File: src/rtl/dividend_reconstructor_if.sv
// Handshake bundle for the dividend reconstructor: operand input channel,
// result output channel and a busy indication.
interface dividend_reconstructor_if #(
    parameter int unsigned WIDTH = 8
);
    logic                 in_valid;
    logic                 in_ready;
    logic [WIDTH-1:0]     quotient;
    logic [WIDTH-1:0]     divisor;
    logic [WIDTH-1:0]     remainder;
    logic                 out_valid;
    logic                 out_ready;
    logic [2*WIDTH-1:0]   dividend;
    logic                 rem_err;
    logic                 busy;

    modport master (
        output in_valid, quotient, divisor, remainder, out_ready,
        input  in_ready, out_valid, dividend, rem_err, busy
    );

    modport slave (
        input  in_valid, quotient, divisor, remainder, out_ready,
        output in_ready, out_valid, dividend, rem_err, busy
    );
endinterface

File: src/rtl/dividend_reconstructor.sv
// Sequential shift-add multiply-accumulate rebuilding dividend = Q*D + R,
// one partial product per clock, and flagging remainders with R >= D.
module dividend_reconstructor #(
    parameter int unsigned WIDTH = 8
) (
    input logic                    clk,
    input logic                    rst,
    dividend_reconstructor_if.slave bus
);
    localparam int unsigned CntW = (WIDTH > 1) ? $clog2(WIDTH) : 1;

    typedef enum logic [1:0] {StIdle, StMul, StDone} state_t;

    state_t               state_q;
    logic [WIDTH-1:0]     div_q;
    logic [WIDTH:0]       acc_hi_q;
    logic [WIDTH-1:0]     acc_lo_q;
    logic [CntW-1:0]      cnt_q;
    logic                 in_ready_q;
    logic                 out_valid_q;
    logic                 busy_q;
    logic                 rem_err_q;
    logic [2*WIDTH-1:0]   dividend_q;

    logic [WIDTH:0]       sum;
    logic [2*WIDTH:0]     shifted;

    // Carry of the partial-product add lands in sum[WIDTH] and shifts down next step.
    always_comb begin
        sum     = acc_hi_q + (acc_lo_q[0] ? {1'b0, div_q} : {(WIDTH+1){1'b0}});
        shifted = {sum, acc_lo_q} >> 1;
    end

    always_ff @(posedge clk) begin
        if (rst) begin
            state_q     <= StIdle;
            div_q       <= '0;
            acc_hi_q    <= '0;
            acc_lo_q    <= '0;
            cnt_q       <= '0;
            in_ready_q  <= 1'b1;
            out_valid_q <= 1'b0;
            busy_q      <= 1'b0;
            rem_err_q   <= 1'b0;
            dividend_q  <= '0;
        end else begin
            unique case (state_q)
                StIdle: begin
                    if (bus.in_valid && in_ready_q) begin
                        div_q      <= bus.divisor;
                        acc_hi_q   <= {1'b0, bus.remainder};
                        acc_lo_q   <= bus.quotient;
                        rem_err_q  <= (bus.remainder >= bus.divisor);
                        cnt_q      <= '0;
                        in_ready_q <= 1'b0;
                        busy_q     <= 1'b1;
                        state_q    <= StMul;
                    end
                end
                StMul: begin
                    acc_hi_q <= shifted[2*WIDTH:WIDTH];
                    acc_lo_q <= shifted[WIDTH-1:0];
                    cnt_q    <= cnt_q + 1'b1;
                    if (cnt_q == CntW'(WIDTH - 1)) begin
                        dividend_q  <= shifted[2*WIDTH-1:0];
                        out_valid_q <= 1'b1;
                        state_q     <= StDone;
                    end
                end
                StDone: begin
                    if (bus.out_ready) begin
                        out_valid_q <= 1'b0;
                        in_ready_q  <= 1'b1;
                        busy_q      <= 1'b0;
                        state_q     <= StIdle;
                    end
                end
                default: state_q <= StIdle;
            endcase
        end
    end

    assign bus.in_ready  = in_ready_q;
    assign bus.out_valid = out_valid_q;
    assign bus.busy      = busy_q;
    assign bus.rem_err   = rem_err_q;
    assign bus.dividend  = dividend_q;
endmodule

File: src/flat_wrapper.sv
// flat-port wrapper written by rule: the top's interface ports become plain ports
module dividend_reconstructor_flat 
#(
    parameter int unsigned WIDTH = 8
)
  (clk, rst, bus_in_valid, bus_quotient, bus_divisor, bus_remainder, bus_out_ready, bus_in_ready, bus_out_valid, bus_dividend, bus_rem_err, bus_busy);
  dividend_reconstructor_if #(.WIDTH(WIDTH)) bus_i ();
  input logic clk;
  input logic rst;
  input wire logic [$bits(bus_i.in_valid)-1:0] bus_in_valid;
  input wire logic [$bits(bus_i.quotient)-1:0] bus_quotient;
  input wire logic [$bits(bus_i.divisor)-1:0] bus_divisor;
  input wire logic [$bits(bus_i.remainder)-1:0] bus_remainder;
  input wire logic [$bits(bus_i.out_ready)-1:0] bus_out_ready;
  output wire logic [$bits(bus_i.in_ready)-1:0] bus_in_ready;
  output wire logic [$bits(bus_i.out_valid)-1:0] bus_out_valid;
  output wire logic [$bits(bus_i.dividend)-1:0] bus_dividend;
  output wire logic [$bits(bus_i.rem_err)-1:0] bus_rem_err;
  output wire logic [$bits(bus_i.busy)-1:0] bus_busy;
  assign bus_i.in_valid = bus_in_valid;
  assign bus_i.quotient = bus_quotient;
  assign bus_i.divisor = bus_divisor;
  assign bus_i.remainder = bus_remainder;
  assign bus_i.out_ready = bus_out_ready;
  assign bus_in_ready = bus_i.in_ready;
  assign bus_out_valid = bus_i.out_valid;
  assign bus_dividend = bus_i.dividend;
  assign bus_rem_err = bus_i.rem_err;
  assign bus_busy = bus_i.busy;
  dividend_reconstructor #(.WIDTH(WIDTH)) u_core (.clk(clk), .rst(rst), .bus(bus_i));
endmodule
File: config.mk
export PLATFORM = asap7
export DESIGN_NAME = dividend_reconstructor_flat
export DESIGN_NICKNAME = d
export VERILOG_FILES = /design/src/rtl/dividend_reconstructor_if.sv /design/src/rtl/dividend_reconstructor.sv /design/src/flat_wrapper.sv
export SDC_FILE = /design/constraint.sdc
export NUM_CORES = 1
export LEC_CHECK = 0
export BUFFER_PORTS_ARGS = -buffer_cell BUFx2_ASAP7_75t_R
export CAP_MARGIN = 10
export CORE_AREA = 0.8 0.8 18 11.4
export CORNER = WC
export CTS_CLUSTER_DIAMETER = 10
export DETAILED_ROUTE_END_ITERATION = 12
export DIE_AREA = 0 0 18.8 12.2
export HOLD_SLACK_MARGIN = 8.0
export MAX_ROUTING_LAYER = M5
export PLACE_DENSITY = 0.48
export RECOVER_POWER = 100
export SETUP_SLACK_MARGIN = 50.0
export SYNTH_ARGS = -nofsm -noshare
export SYNTH_HDL_FRONTEND = slang
export SYNTH_SLANG_ARGS = --single-unit
File: constraint.sdc
# times in ps, capacitances in fF
create_clock -name clk -period 1470 [get_ports clk]
set_input_delay 294 -clock clk [delete_from_list [all_inputs] [get_ports clk]]
set_output_delay 294 -clock clk [all_outputs]
set_load 2 [all_outputs]
==> results, run 1 <==
- The critical path in this run is classified as reg2reg.
- The synthesized netlist devotes 4.781% of its cell area to XOR and XNOR gates.
- The largest family of logic cells by synthesized area is compound AO/OA/AOI/OAI gates.
- The leakage power is 532.5 nW.
- The clock sink count is 49.
- The sort of element at the end of the critical path is a flip-flop.
- The die area is 229.4 um2.
- The via density per instance is 6.852.
- The total standard cell area after synthesis is 43.61 um2.
- Setup repair after global routing left no endpoint under its margin.
- The M2 layer wirelength in the final routing is 485 um.
- Across the run, the number of max-cap violations was 0.
- The design draws 69.99 uW.
- For this run, the leading register cell type out of synthesis is DFFHQNx1_ASAP7_75t_R.
- The first detailed-routing pass ran for 3 iterations.
- The slew at the pin closest to its max-slew limit is 264.8 ps.
- Summing the areas of all compound-gate instances in the mapped netlist gives 29.09% of the synthesized area.
- Once detail routing completed, the nets flagged for antenna violations numbered 0.
- The final number of max-transition violations is 0.
- The H-tree was split into 2 levels.
- The fraction of final layout cells sized beyond drive strength 1 is 42.50%.
- The total of fill cells in the finished design is 833.
- The final critical delay including setup and external delays is 693.7 ps.
- The largest single stage delay on the critical path is 80 ps.
- The pin count of the biggest net entering global routing is 32.
- In the final design database the tool counted 389 nets.
- The power density relative to cell area is 1514 nW/um2.
- The total negative slack for setup checks is 0 ps.
- The setup fix buffers added after clock tree synthesis is 0.
- Along the worst path, the maximum fanout reaches 22.
- Walking the worst path, the cells encountered are BUFx2 -> OR3x1 -> FAx1 -> INVx1 -> OR3x1 -> OA211x2 -> OR3x1 -> OA211x2 -> OR3x1 -> OA211x2 -> AOI211x1.
- The worst path uses 47.19% of the clock period.
- The most prevalent standard cell on the critical path is OR3x1_ASAP7_75t_R.
- The count of hold-fix buffers inserted at cts is 0.
- The number of distinct library cells after synthesis is 37.
- The floorplan step set the die width to 18.80 um.
- Counting instances, the worst hold path has a depth of 1.
- The post-synthesis instance total is 350.
- Clock skew on the completed layout was measured at 5.744 ps.
- In this run the deepest clock path goes through 2 buffers.
- Wires add up to 937 um.
- The capture instance of the worst register-to-register path is u_core.bus.dividend[15].
- The wire length of the first global-routing pass is 1424 um.
- The placed instance area is 45.53 um2.
- The number of antenna diodes in the final layout is 0.
- The DRC violation count after routing is 0.
- The adder-cell area share of the yosys netlist is 1.070%.
- At the worst endpoint, the arrival time is 752 ps.
- Clock tree synthesis inserted a total of 5 buffers.
- The share of synthesized cell area in and, or, nand and nor gates is 18.76%.
- The synthesized design contains 49 register bits.
- The number of buffers and inverters on the critical path is 2.
- The run finished with clean final reports.
- The worst pin sits at a relative slew slack of 17.25%.
- Wire segments on M3 add up to 363 um in the final route.
- The later pin in the worst-skew pair is clocked with a latency of 85 ps.
- The height of the die is 12.20 um.
- For this run, the total global-route usage over all layers was measured as 6.542%.
- Summed over all nets, wire length on M4 after detailed routing comes to 50 um.
- The highest clock rate is 1.442 GHz.
- The number of global-route vias before repair is 2,736.
- The routability congestion estimate is 0.5820.
- The global route total overflow is 0.
- The routed layout has 3,001 vias.
- Clock-pin slew was measured on the worst setup and hold paths at 41 ps.
- The HPWL after detailed placement is 710.4 um.
- The critical hold path startpoint is u_core.acc_lo_q[7].
- Across all register-to-register paths, the minimum setup slack is 776 ps.
- The total nets after synthesis is 379.
- The master of the slowest instance on the critical path is DFFHQNx1_ASAP7_75t_R.
- On the critical path the largest part of the delay comes from simple AND/OR/NAND/NOR gates.
- The worst-case IR drop observed on VDD is 0.0003129 V.
- Summing the sequential cell areas from Yosys gives 32.76% of the chip area.
- The TritonCTS clock tree is built.
- The worst register-to-register path begins at u_core.acc_lo_q[0].
- STA classifies the critical path startpoint as a flip-flop.
- The area overhead of the layout relative to synthesis is 6.018%.
- The quantity of gates resized following cts is 0.
- For hold timing, the worst endpoint is u_core.acc_lo_q[6].
- Leaving out fill and tap cells, the most frequent cells in the layout are 52 x BUFx2_ASAP7_75t_R, 49 x DFFHQNx1_ASAP7_75t_R, 42 x INVx1_ASAP7_75t_R, 40 x OA211x2_ASAP7_75t_R, 39 x NAND2x1_ASAP7_75t_R.
- Clock tree synthesis selected as its root buffer the cell BUFx4_ASAP7_75t_R.
- The floorplan has 39 rows.
- Counting cells, the worst reg-to-reg path comes to 11.
- The fraction of synthesis flops using an asynchronous set or reset pin is 0%.
- The number of warning messages in the yosys log is 1.
- The starting density of the core is 24.12%.
- The path class of the lowest-slack min-delay path is reg2reg.
- The library cell used most frequently in the layout, excluding fill and tap cells, is BUFx2_ASAP7_75t_R.
- Setup violations remaining at the end of the flow were counted as 0.
- The required arrival time at the worst endpoint is 1528 ps.
- The area of all placed cells without fillers is 46.23 um2.
- The number of hold-slack violations in the final timing report is 0.
- The violation count after the first detailed-routing iteration is 83.
- The count of buffers from port buffering is 47.
- The routed length per instance is 2.139 um.
- The region available for standard cell placement spans 180.8 um2.
- The total I/O pin count is 48.
- The average instance in the mapped netlist occupies 0.1246 um2.
metal layers:
metal	up-vias	track usage [%]	share of wire [%]
M1	1184	-	-
M6	0	-	0
M7	-	-	0
M5	0	1.722	3.9
M2	1647	14.02	52
M3	138	7.574	39
M4	32	1.595	5.3
cell type report:
| cell class | count | area, um2 | area share (%) |
|---|---|---|---|
| clock buffer | 7 | 0.6998 | 1.514 |
| inverter | 42 | 1.837 | 3.974 |
| multi-input combinational | 211 | 23.42 | 50.65 |
| sequential | 49 | 14.29 | 30.91 |
| tap | 78 | 2.274 | 4.920 |
| timing repair buffer | 51 | 3.718 | 8.042 |
worst register-to-register path, stage by stage (launching register included):
cell and delay, ps:
DFFHQNx1_ASAP7_75t_R 80, BUFx2_ASAP7_75t_R 73, OR3x1_ASAP7_75t_R 71, FAx1_ASAP7_75t_R 49
INVx1_ASAP7_75t_R 37, OR3x1_ASAP7_75t_R 48, OA211x2_ASAP7_75t_R 66, OR3x1_ASAP7_75t_R 50
OA211x2_ASAP7_75t_R 66, OR3x1_ASAP7_75t_R 50, OA211x2_ASAP7_75t_R 56, AOI211x1_ASAP7_75t_R 22
logic make-up after synthesis:
logic type	Yosys count
XOR/XNOR	13
AO/OA/AOI/OAI	103
AND/OR/NAND/NOR	92
adder cells (fa/ha/maj)	3
buffers and inverters	90
flip-flops	49
synth_stat cells (2+ instances only):
library cell	instances	area share [%]
OA21x2_ASAP7_75t_R	12	2.8
OAI21x1_ASAP7_75t_R	3	0.80
BUFx6f_ASAP7_75t_R	4	1.3
BUFx3_ASAP7_75t_R	2	0.40
BUFx5_ASAP7_75t_R	2	0.53
OR3x1_ASAP7_75t_R	16	3.2
AO222x2_ASAP7_75t_R	2	0.80
AND3x1_ASAP7_75t_R	7	1.4
XNOR2x2_ASAP7_75t_R	12	4.4
NAND2x1_ASAP7_75t_R	39	7.8
AO21x1_ASAP7_75t_R	18	3.6
AND2x2_ASAP7_75t_R	4	0.80
AO221x1_ASAP7_75t_R	2	0.67
DFFHQNx1_ASAP7_75t_R	49	33
AOI21x1_ASAP7_75t_R	6	1.6
AOI211x1_ASAP7_75t_R	11	4.4
OR2x2_ASAP7_75t_R	13	2.6
OA22x2_ASAP7_75t_R	3	1.0
OA211x2_ASAP7_75t_R	40	11
BUFx2_ASAP7_75t_R	36	6.0
BUFx4f_ASAP7_75t_R	3	0.80
MAJx2_ASAP7_75t_R	2	0.60
NOR2x1_ASAP7_75t_R	9	1.8
INVx1_ASAP7_75t_R	42	4.2
sequential cells by signal, indices dropped and copies added, names as in the netlist:
signal	flops
u_core.acc_hi_q	8
u_core.acc_lo_q	8
u_core.bus.busy	1
u_core.bus.dividend	16
u_core.bus.in_ready	1
u_core.bus.out_valid	1
u_core.bus.rem_err	1
u_core.cnt_q	3
u_core.div_q	8
u_core.state_q	2
worst max path at each step:
| stage | slack [ps] | to | cells past startpoint | from |
|---|---|---|---|---|
| 2_1_floorplan | 819 | u_core.bus.dividend[15] | 12 | u_core.acc_lo_q[0] |
| 3_3_place_gp | 742 | u_core.acc_hi_q[6] | 6 | rst |
| 3_5_place_dp | 734 | u_core.acc_hi_q[6] | 6 | rst |
| 4_1_cts | 773 | u_core.bus.dividend[15] | 11 | u_core.acc_lo_q[0] |
| 5_1_grt | 750 | u_core.bus.dividend[15] | 11 | u_core.acc_lo_q[0] |
| 6_report | 776 | u_core.bus.dividend[15] | 11 | u_core.acc_lo_q[0] |
report_power, final:
| group | leakage [nW] | switching [mW] | internal, mW |
|---|---|---|---|
| sequential | 131 | 0.00303 | 0.0338 |
| clock | 11.1 | 0.00986 | 0.00632 |
| combinational | 390 | 0.00780 | 0.00865 |
per-stage QoR:
stage               worst slack, ps  utilization [%]  std cells  hold WS (ps)
global route                  749.5            25.57        438         86.97
detailed placement            734.2            25.18        431         84.70
finish                        776.3            25.57        438         80.77
global placement              742.2            25.18        431         84.67
floorplan                     819.0                -        350         82.47
CTS                           772.6            25.57        438         81.58
Note: power is estimated with default switching activity, not from simulation.
==> inputs of run 2 (changes only) <==
--- a/config.mk
+++ b/config.mk
@@ -5,13 +5,14 @@
 export SDC_FILE = /design/constraint.sdc
 export NUM_CORES = 1
 export LEC_CHECK = 0
+export ABC_AREA = 1
 export BUFFER_PORTS_ARGS = -buffer_cell BUFx2_ASAP7_75t_R
 export CAP_MARGIN = 10
-export CORE_AREA = 0.8 0.8 18 11.4
+export CORE_AREA = 0.8 0.8 17.9 11.3
 export CORNER = WC
 export CTS_CLUSTER_DIAMETER = 10
 export DETAILED_ROUTE_END_ITERATION = 12
-export DIE_AREA = 0 0 18.8 12.2
+export DIE_AREA = 0 0 18.7 12.1
 export HOLD_SLACK_MARGIN = 8.0
 export MAX_ROUTING_LAYER = M5
 export PLACE_DENSITY = 0.48
==> constraint.sdc (replaced) <==
# times in ps, capacitances in fF
create_clock -name clk -period 677 [get_ports clk]
set_input_delay 135.4 -clock clk [delete_from_list [all_inputs] [get_ports clk]]
set_output_delay 135.4 -clock clk [all_outputs]
set_load 2 [all_outputs]
==> run 2 against run 1 <==
Non-clock buffer count is 3 higher. First-iteration DRC count fell by 7.2%. Critical path depth is the same. Hold slack better by 0.14 ps. Maximum frequency up 23%.
==> results, run 2 <==
- The library cell occupying the most area in the post-synthesis netlist is DFFHQNx1_ASAP7_75t_R.
- The final critical delay including setup and external delays is 563.9 ps (-129.8 ps).
- The count of TritonRoute iterations in the first routing pass was 3 (unchanged).
- Ranked by instance count, the synthesized netlist is headed by 65 x INVx1_ASAP7_75t_R, 49 x DFFHQNx1_ASAP7_75t_R, 35 x AOI21x1_ASAP7_75t_R, 31 x OA21x2_ASAP7_75t_R, 30 x NAND2x1_ASAP7_75t_R.
- The fraction of final layout cells sized beyond drive strength 1 is 29.47% (-13 points).
- The register bit total from synthesis was 49 (unchanged).
- The root buffer cell chosen for the clock tree is BUFx4_ASAP7_75t_R.
- TritonCTS built the clock tree.
- The number of warning messages in the yosys log is 1 (unchanged).
- The number of cell rows came to 38 (-2.6%).
- The routability congestion estimate came to 0.5829 (+0.15%).
- The number of hold-slack violations in the final timing report is 0 (unchanged).
- The core region area was 175.1 um2 (-3.2%).
- The max-cap check violation count came to 0 (unchanged).
- The worst setup slack after layout is 113.1 ps (-663.2 ps).
- The slew at the pin closest to its max-slew limit is 232.4 ps (-32.39 ps).
- The buffer levels on the longest clock path is 2 (unchanged).
- The count of hold-fix buffers inserted at cts came to 0 (unchanged).
- The quantity of gates resized following cts is 0 (unchanged).
- The wire length reported by the detailed router was 938 um (+0.11%).
- The overall global routing resource usage is 6.754% (+0.21 points).
- The clock sink count is 49 (unchanged).
- The number of cells in the design after placement is 466 (+8.1%).
- The remaining max-slew budget at the tightest pin is 27.38% (+10 points).
- The area overhead of the layout relative to synthesis is 10.64%.
- For this run, the leading register cell type out of synthesis is DFFHQNx1_ASAP7_75t_R.
- The final clock period utilization by the worst path came to 83.29% (+36 points).
- The clock latency on the worst-skew pair came to 84 ps (about the same).
- The worst setup path is captured at a flip-flop.
- The height of the die is 12.10 um (-0.82%).
- The fraction of synthesis flops using an asynchronous set or reset pin came to 0% (unchanged).
- By area the synthesized netlist is led by DFFHQNx1_ASAP7_75t_R 33%, AOI21x1_ASAP7_75t_R 9.5%, OA21x2_ASAP7_75t_R 7.4%, INVx1_ASAP7_75t_R 6.6%, NAND2x1_ASAP7_75t_R 6.1%.
- The starting density of the core is 24.58% (+0.47 points).
- The DRC violation count after routing was 0 (unchanged).
- The power density relative to cell area came to 3236 nW/um2 (+110%).
- The min-delay analysis places its worst path in the category reg2reg.
- The maximum vdd ir drop is 0.0006578 V (+110%).
- The area fraction of the dominant cell type after synthesis was 33.20% (+0.43 points).
- The sequential fraction of the synthesis area is 33.20% (+0.43 points).
- The clock buffer count from CTS is 5 (unchanged).
- The routed length per instance was 1.983 um (-7.3%).
- The HPWL after detailed placement is 768 um (+8.1%).
- The worst slack after detailed placement is 159.6 ps (-574.6 ps).
- The total I/O pin count is 48 (unchanged).
- The utilization after layout is 27.20% (+1.6 points).
- The final antenna-violating net count is 0 (unchanged).
- The total via count in the routed design is 2,936 (-2.2%).
- The total negative slack for setup checks is 0 ps (unchanged).
- The worst setup path is launched from a flip-flop.
- The final number of max-transition violations is 0 (unchanged).
- The pin count of the biggest net entering global routing is 26 (-19%).
- The depth of the most critical reg-to-reg path is 11 (unchanged).
- The setup-violating endpoint count in the final report is 0 (unchanged).
- The clock-pin transition on the worst setup and hold timing paths is 42 ps (about the same).
- The count of buffers from port buffering came to 47 (unchanged).
- The library cell used most frequently in the layout, excluding fill and tap cells, is INVx1_ASAP7_75t_R.
- The required arrival time at the worst endpoint is 738 ps (-790 ps).
- The global route total overflow came to 0 (unchanged).
- The flip-flop count of the largest register, all copies and words added is 16 (unchanged).
- The antenna diode count is 0 (unchanged).
- The post-synthesis area per instance was 0.1206 um2 (-3.2%).
- The width of the die came to 18.70 um (-0.53%).
- The total nets after synthesis was 386 (+1.8%).
- The via density per instance is 6.207 (-9.4%).
- The number of global-route vias before repair was 2,719 (-0.62%).
- The number of distinct library cells after synthesis is 35 (-5.4%).
- The total standard cell area after synthesis came to 43.04 um2 (-1.3%).
- Setup repair after global routing left no endpoint under its margin.
- The leakage power was 549.1 nW (+3.1%).
- The die area came to 226.3 um2 (-1.3%).
- The setup fix buffers added after clock tree synthesis came to 0 (unchanged).
- The run finished with clean final reports.
- The critical path is of the reg2reg type.
- The wire length of the first global-routing pass came to 1457 um (+2.3%).
- The violation count after the first detailed-routing iteration is 77 (-7.2%).
- The count of nets after finishing is 426 (+9.5%).
- The highest clock rate is 1.774 GHz (+23%).
- INVx1_ASAP7_75t_R is the most common cell in the netlist.
- The setup skew after layout came to 5.246 ps (-0.4980 ps).
- The post-route non-filler standard cell count was 473 (+8.0%).
- The number of cells on the worst hold path is 1 (unchanged).
- The post-synthesis instance total is 357 (+2.0%).
- The worst-path maximum fanout came to 12 (-45%).
- The arrival time at the worst endpoint came to 625 ps (-127 ps).
- The CTS H-tree depth is 2 (unchanged).
- The library cells used most frequently in the layout, excluding fill and tap cells, are 69 x INVx1_ASAP7_75t_R, 54 x BUFx2_ASAP7_75t_R, 49 x DFFHQNx1_ASAP7_75t_R, 35 x AOI21x1_ASAP7_75t_R, 31 x OA21x2_ASAP7_75t_R.
[run 2: changes by cell type after synthesis, moves of 9 or more]
cell,previous run,this run
OR2x2_ASAP7_75t_R,13,0
AOI211x1_ASAP7_75t_R,11,2
BUFx2_ASAP7_75t_R,36,14
OA21x2_ASAP7_75t_R,12,31
NAND2x1_ASAP7_75t_R,39,30
AOI21x1_ASAP7_75t_R,6,35
INVx1_ASAP7_75t_R,42,65
XNOR2x2_ASAP7_75t_R,12,3
OR3x1_ASAP7_75t_R,16,5
OA211x2_ASAP7_75t_R,40,5
AO22x1_ASAP7_75t_R,0,10
NOR2x1_ASAP7_75t_R,9,26
[run 2: logic make-up after synthesis]
family / synth area share (%)
fa+ha+maj: 0.4743
buf+inv: 12.03
simple gates: 19.68
compound gates: 32.35
xor+xnor: 2.270
flops: 33.20
[run 2: final cells by class]
type / instances / area [um2]
fillers: 813 / 127.5
clock buffers: 7 / 0.6998
flip-flops and latches: 49 / 14.29
repair buffers: 54 / 3.951
inverters: 70 / 3.076
multi-input cells: 217 / 23.39
well taps: 76 / 2.216
[run 2: worst max-delay path, cell delays in order (launching register included)]
cell	delay (ps)
DFFHQNx1_ASAP7_75t_R	112
BUFx2_ASAP7_75t_R	92
INVx1_ASAP7_75t_R	69
AOI21x1_ASAP7_75t_R	40
NOR2x1_ASAP7_75t_R	43
NAND2x1_ASAP7_75t_R	45
NOR2x1_ASAP7_75t_R	29
NAND2x1_ASAP7_75t_R	22
AOI21x1_ASAP7_75t_R	23
OAI21x1_ASAP7_75t_R	25
NAND2x1_ASAP7_75t_R	18
AOI21x1_ASAP7_75t_R	18
[run 2: path summary, 6_finish.rpt]
| check | startpoint | endpoint | slack (ps) |
|---|---|---|---|
| worst min register to register | u_core.bus.dividend[7] | u_core.bus.dividend[7] | 81 |
| worst max register to register | u_core.acc_lo_q[0] | u_core.acc_hi_q[6] | 113 |
| worst max-delay path | u_core.acc_lo_q[0] | u_core.acc_hi_q[6] | 113 |
| worst min-delay path | u_core.bus.dividend[7] | u_core.bus.dividend[7] | 81 |
[run 2: power breakdown]
group	leakage (nW)	internal [mW]	total [mW]	switching (mW)
Sequential	132	0.0737	0.0790	0.00514
Clock	11.1	0.0137	0.0345	0.0208
Combinational	406	0.0168	0.0406	0.0234
Total	549	0.104	0.154	0.0493
[run 2: layer usage]
metal | GRT usage, % | vias up | routed length [um]
M5 | 0.7476 | 0 | 14
M6 | - | 0 | 0
M2 | 16.53 | 1555 | 550
M7 | - | - | 0
M3 | 6.633 | 140 | 300
M4 | 1.927 | 22 | 72
M1 | - | 1219 | -
[run 2: per-stage QoR]
step	hold slack (ps)	power [mW]	area (um2)
final	80.91	0.1541	47.62
after CTS	81.61	0.1557	47.90
after detailed placement	81.53	0.1233	47.20
after floorplan	75.57	0.1179	43.04
after global routing	81.46	0.1597	47.62
after global placement	79.08	0.1232	47.20
==> inputs of run 3 (changes only) <==
--- a/config.mk
+++ b/config.mk
@@ -15,7 +15,7 @@
 export DIE_AREA = 0 0 18.7 12.1
 export HOLD_SLACK_MARGIN = 8.0
 export MAX_ROUTING_LAYER = M5
-export PLACE_DENSITY = 0.48
+export PLACE_DENSITY = 0.49
 export RECOVER_POWER = 100
 export SETUP_SLACK_MARGIN = 50.0
 export SYNTH_ARGS = -nofsm -noshare
==> constraint.sdc (replaced) <==
# times in ps, capacitances in fF
create_clock -name clk -period 480 [get_ports clk]
set_input_delay 96 -clock clk [delete_from_list [all_inputs] [get_ports clk]]
set_output_delay 96 -clock clk [all_outputs]
set_load 2 [all_outputs]
==> run 3 against run 2 <==
Combinational power rose by 55%. Largest power group unchanged. Clock skew rose by 1.1 ps. Hold slack got worse by 36 ps. Highest routed layer unchanged. Clock power rose by 130%. Setup slack got worse by 71 ps. Cell count rose by 3.6%. Critical path type unchanged. Via count rose by 2.6%. Critical path depth fell by 1.
==> results, run 3 (same netlist as run 2, synthesis figures left out) <==
- The CTS H-tree depth came to 2 (unchanged).
- The setup skew after layout came to 6.359 ps (+1.113 ps).
- The final number of max-transition violations came to 0 (unchanged).
- The final clock period utilization by the worst path is 91.31% (+8.0 points).
- The count of nets after finishing was 442 (+3.8%).
- The HPWL after detailed placement came to 756.2 um (-1.5%).
- The number of cells on the worst hold path came to 2 (+1).
- The starting density of the core came to 24.58% (unchanged).
- The flip-flop count of the largest register, all copies and words added was 16 (unchanged).
- The final antenna-violating net count is 0 (unchanged).
- The wire length of the first global-routing pass is 1486 um (+2.0%).
- The total via count in the routed design is 3,012 (+2.6%).
- The leakage power is 607.3 nW (+11%).
- The total I/O pin count is 48 (unchanged).
- The width of the die is 18.70 um (unchanged).
- The start-to-end type of the worst setup path is reg2reg.
- The final critical delay including setup and external delays is 438.3 ps (-125.6 ps).
- The biggest cell delay along the critical path was 96 ps (-16 ps).
- The setup-violating endpoint count in the final report came to 0 (unchanged).
- The number of hold-slack violations in the final timing report is 0 (unchanged).
- The routed wire length on M3 came to 323 um (+7.7%).
- Setup repair after global routing could not meet its margin everywhere.
- The sequential cell area in the final layout is 14.29 um2 (unchanged).
- The area growth from synthesis to layout is 16.84%.
- The area occupied by multi-input gates came to 23.79 um2 (+1.7%).
- The M4 routed wirelength was 64 um (-11%).
- The core region area is 175.1 um2 (unchanged).
- The fraction of final layout cells sized beyond drive strength 1 is 34.78% (+5.3 points).
- The count of TritonRoute iterations in the first routing pass was 2 (-1).
- The source of the worst register-to-register timing path is u_core.acc_lo_q[0].
- The path length in cells of the critical path was 10 (-1).
- The highest clock rate is 2.282 GHz (+29%).
- The number of buffers and inverters on the critical path is 2 (unchanged).
- The clock sink count is 49 (unchanged).
- The power density relative to cell area is 5066 nW/um2 (+57%).
- The slowest stage of the critical path belongs to the cell DFFHQNx1_ASAP7_75t_R.
- The total of fill cells in the finished design is 839 (+3.2%).
- The top cell types in the final layout, fill and taps aside, are 65 x INVx1_ASAP7_75t_R, 65 x BUFx2_ASAP7_75t_R, 49 x DFFHQNx1_ASAP7_75t_R, 35 x AOI21x1_ASAP7_75t_R, 31 x OA21x2_ASAP7_75t_R.
- The flow ran to the end, and the final reports show no timing, DRC or antenna violations.
- The maximum vdd ir drop came to 0.001082 V (+64%).
- The die area is 226.3 um2 (unchanged).
- The height of the die is 12.10 um (unchanged).
- The clock-pin transition on the worst setup and hold timing paths is 43 ps (about the same).
- The antenna diode count is 0 (unchanged).
- The buffer levels on the longest clock path is 2 (unchanged).
- The depth of the most critical reg-to-reg path is 10 (-1).
- The signal on the critical path passes through BUFx2 -> NOR2x1 -> NAND2x2 -> FAx1 -> NAND2x1 -> NOR2x1 -> INVx2 -> NAND2x2 -> XNOR2x2 -> AOI21x1.
- The via density per instance came to 6.147 (-0.97%).
- The M2 layer wirelength in the final routing is 535 um (-2.7%).
- The routability congestion estimate was 0.5972 (+2.5%).
- The slew at the pin closest to its max-slew limit was 179.4 ps (-52.99 ps).
- The arrival time at the worst endpoint is 502 ps (-123 ps).
- The worst-path maximum fanout is 3 (-9).
- The path class of the lowest-slack min-delay path is in2reg.
- The total negative slack for setup checks was 0 ps (unchanged).
- The remaining max-slew budget at the tightest pin is 43.93% (+17 points).
- The TritonCTS clock tree is built.
- The utilization after layout was 28.72% (+1.5 points).
- The count of hold-fix buffers inserted at cts is 0 (unchanged).
- In this run the clock root is driven by a BUFx4_ASAP7_75t_R.
- The number of cell rows is 38 (unchanged).
- The routed length per instance is 1.918 um (-3.3%).
- The global route total overflow is 0 (unchanged).
- The worst setup path is captured at a flip-flop.
- The max-cap check violation count was 0 (unchanged).
- The startpoint of the most critical setup path is u_core.acc_lo_q[0].
- The count of buffers from port buffering came to 47 (unchanged).
- The overall global routing resource usage came to 6.864% (+0.11 points).
- The pin count of the biggest net entering global routing is 26 (unchanged).
- The critical path's top delay family is simple AND/OR/NAND/NOR gates.
- The clock latency on the worst-skew pair is 86 ps (about the same).
- The required arrival time at the worst endpoint is 544 ps (-194 ps).
- The wire length reported by the detailed router is 940 um (+0.21%).
- The critical hold path startpoint is bus_divisor[5].
- The violation count after the first detailed-routing iteration was 57 (-26%).
- The clock buffer count from CTS is 5 (unchanged).
- The critical path launch point type is a flip-flop.
- The DRC violation count after routing is 0 (unchanged).
- The number of global-route vias before repair came to 2,876 (+5.8%).
- The highest routed metal layer is M5.
## run 3: path summary, 6_finish.rpt
| path | slack [ps] | to |
|---|---|---|
| max | 42 | u_core.acc_hi_q[3] |
| min | 45 | u_core.div_q[5] |
| max reg2reg | 42 | u_core.acc_hi_q[3] |
| min reg2reg | 85 | u_core.bus.in_ready |
## run 3: what timing repair did
item / in CTS / in global routing
setup buffers: 8 / 5
pin swaps: 6 / 4
setup endpoints to repair: 10 / 13
gates cloned: 0 / 0
endpoints found under the hold margin: 0 / 0
resized for setup: 3 / 5
## run 3: layout make-up
type,instances,area share [%]
tap,76,4.407
timing repair buffer,70,10.67
inverter,70,6.292
sequential,49,28.41
multi-input combinational,217,47.32
clock buffer,8,2.899
## run 3: through the flow
step           total power, mW  std cells  setup WS, ps  cell area, um2  hold WS, ps
4_1_cts                 0.2563        485         50.85           49.99        42.39
2_1_floorplan           0.1661        357         59.79           43.04        75.57
3_5_place_dp            0.1749        469         26.43           47.57        85.58
5_1_grt                 0.2641        490         22.31           50.29        42.31
3_3_place_gp            0.1748        469         37.52           47.57        81.89
6_report                0.2547        490         41.71           50.29        45.40
## run 3: routing by layer
layer	up-vias	track usage [%]
M2	1609	16.02
M4	20	1.910
M5	0	0.7841
M1	1254	-
M3	129	7.432
M7	-	-
M6	0	-
## run 3: power by group
part	total [mW]	leakage, nW	internal (mW)	switching [mW]
Sequential	0.111	132	0.104	0.00680
Combinational	0.0630	446	0.0272	0.0353
Clock	0.0809	29.0	0.0490	0.0319
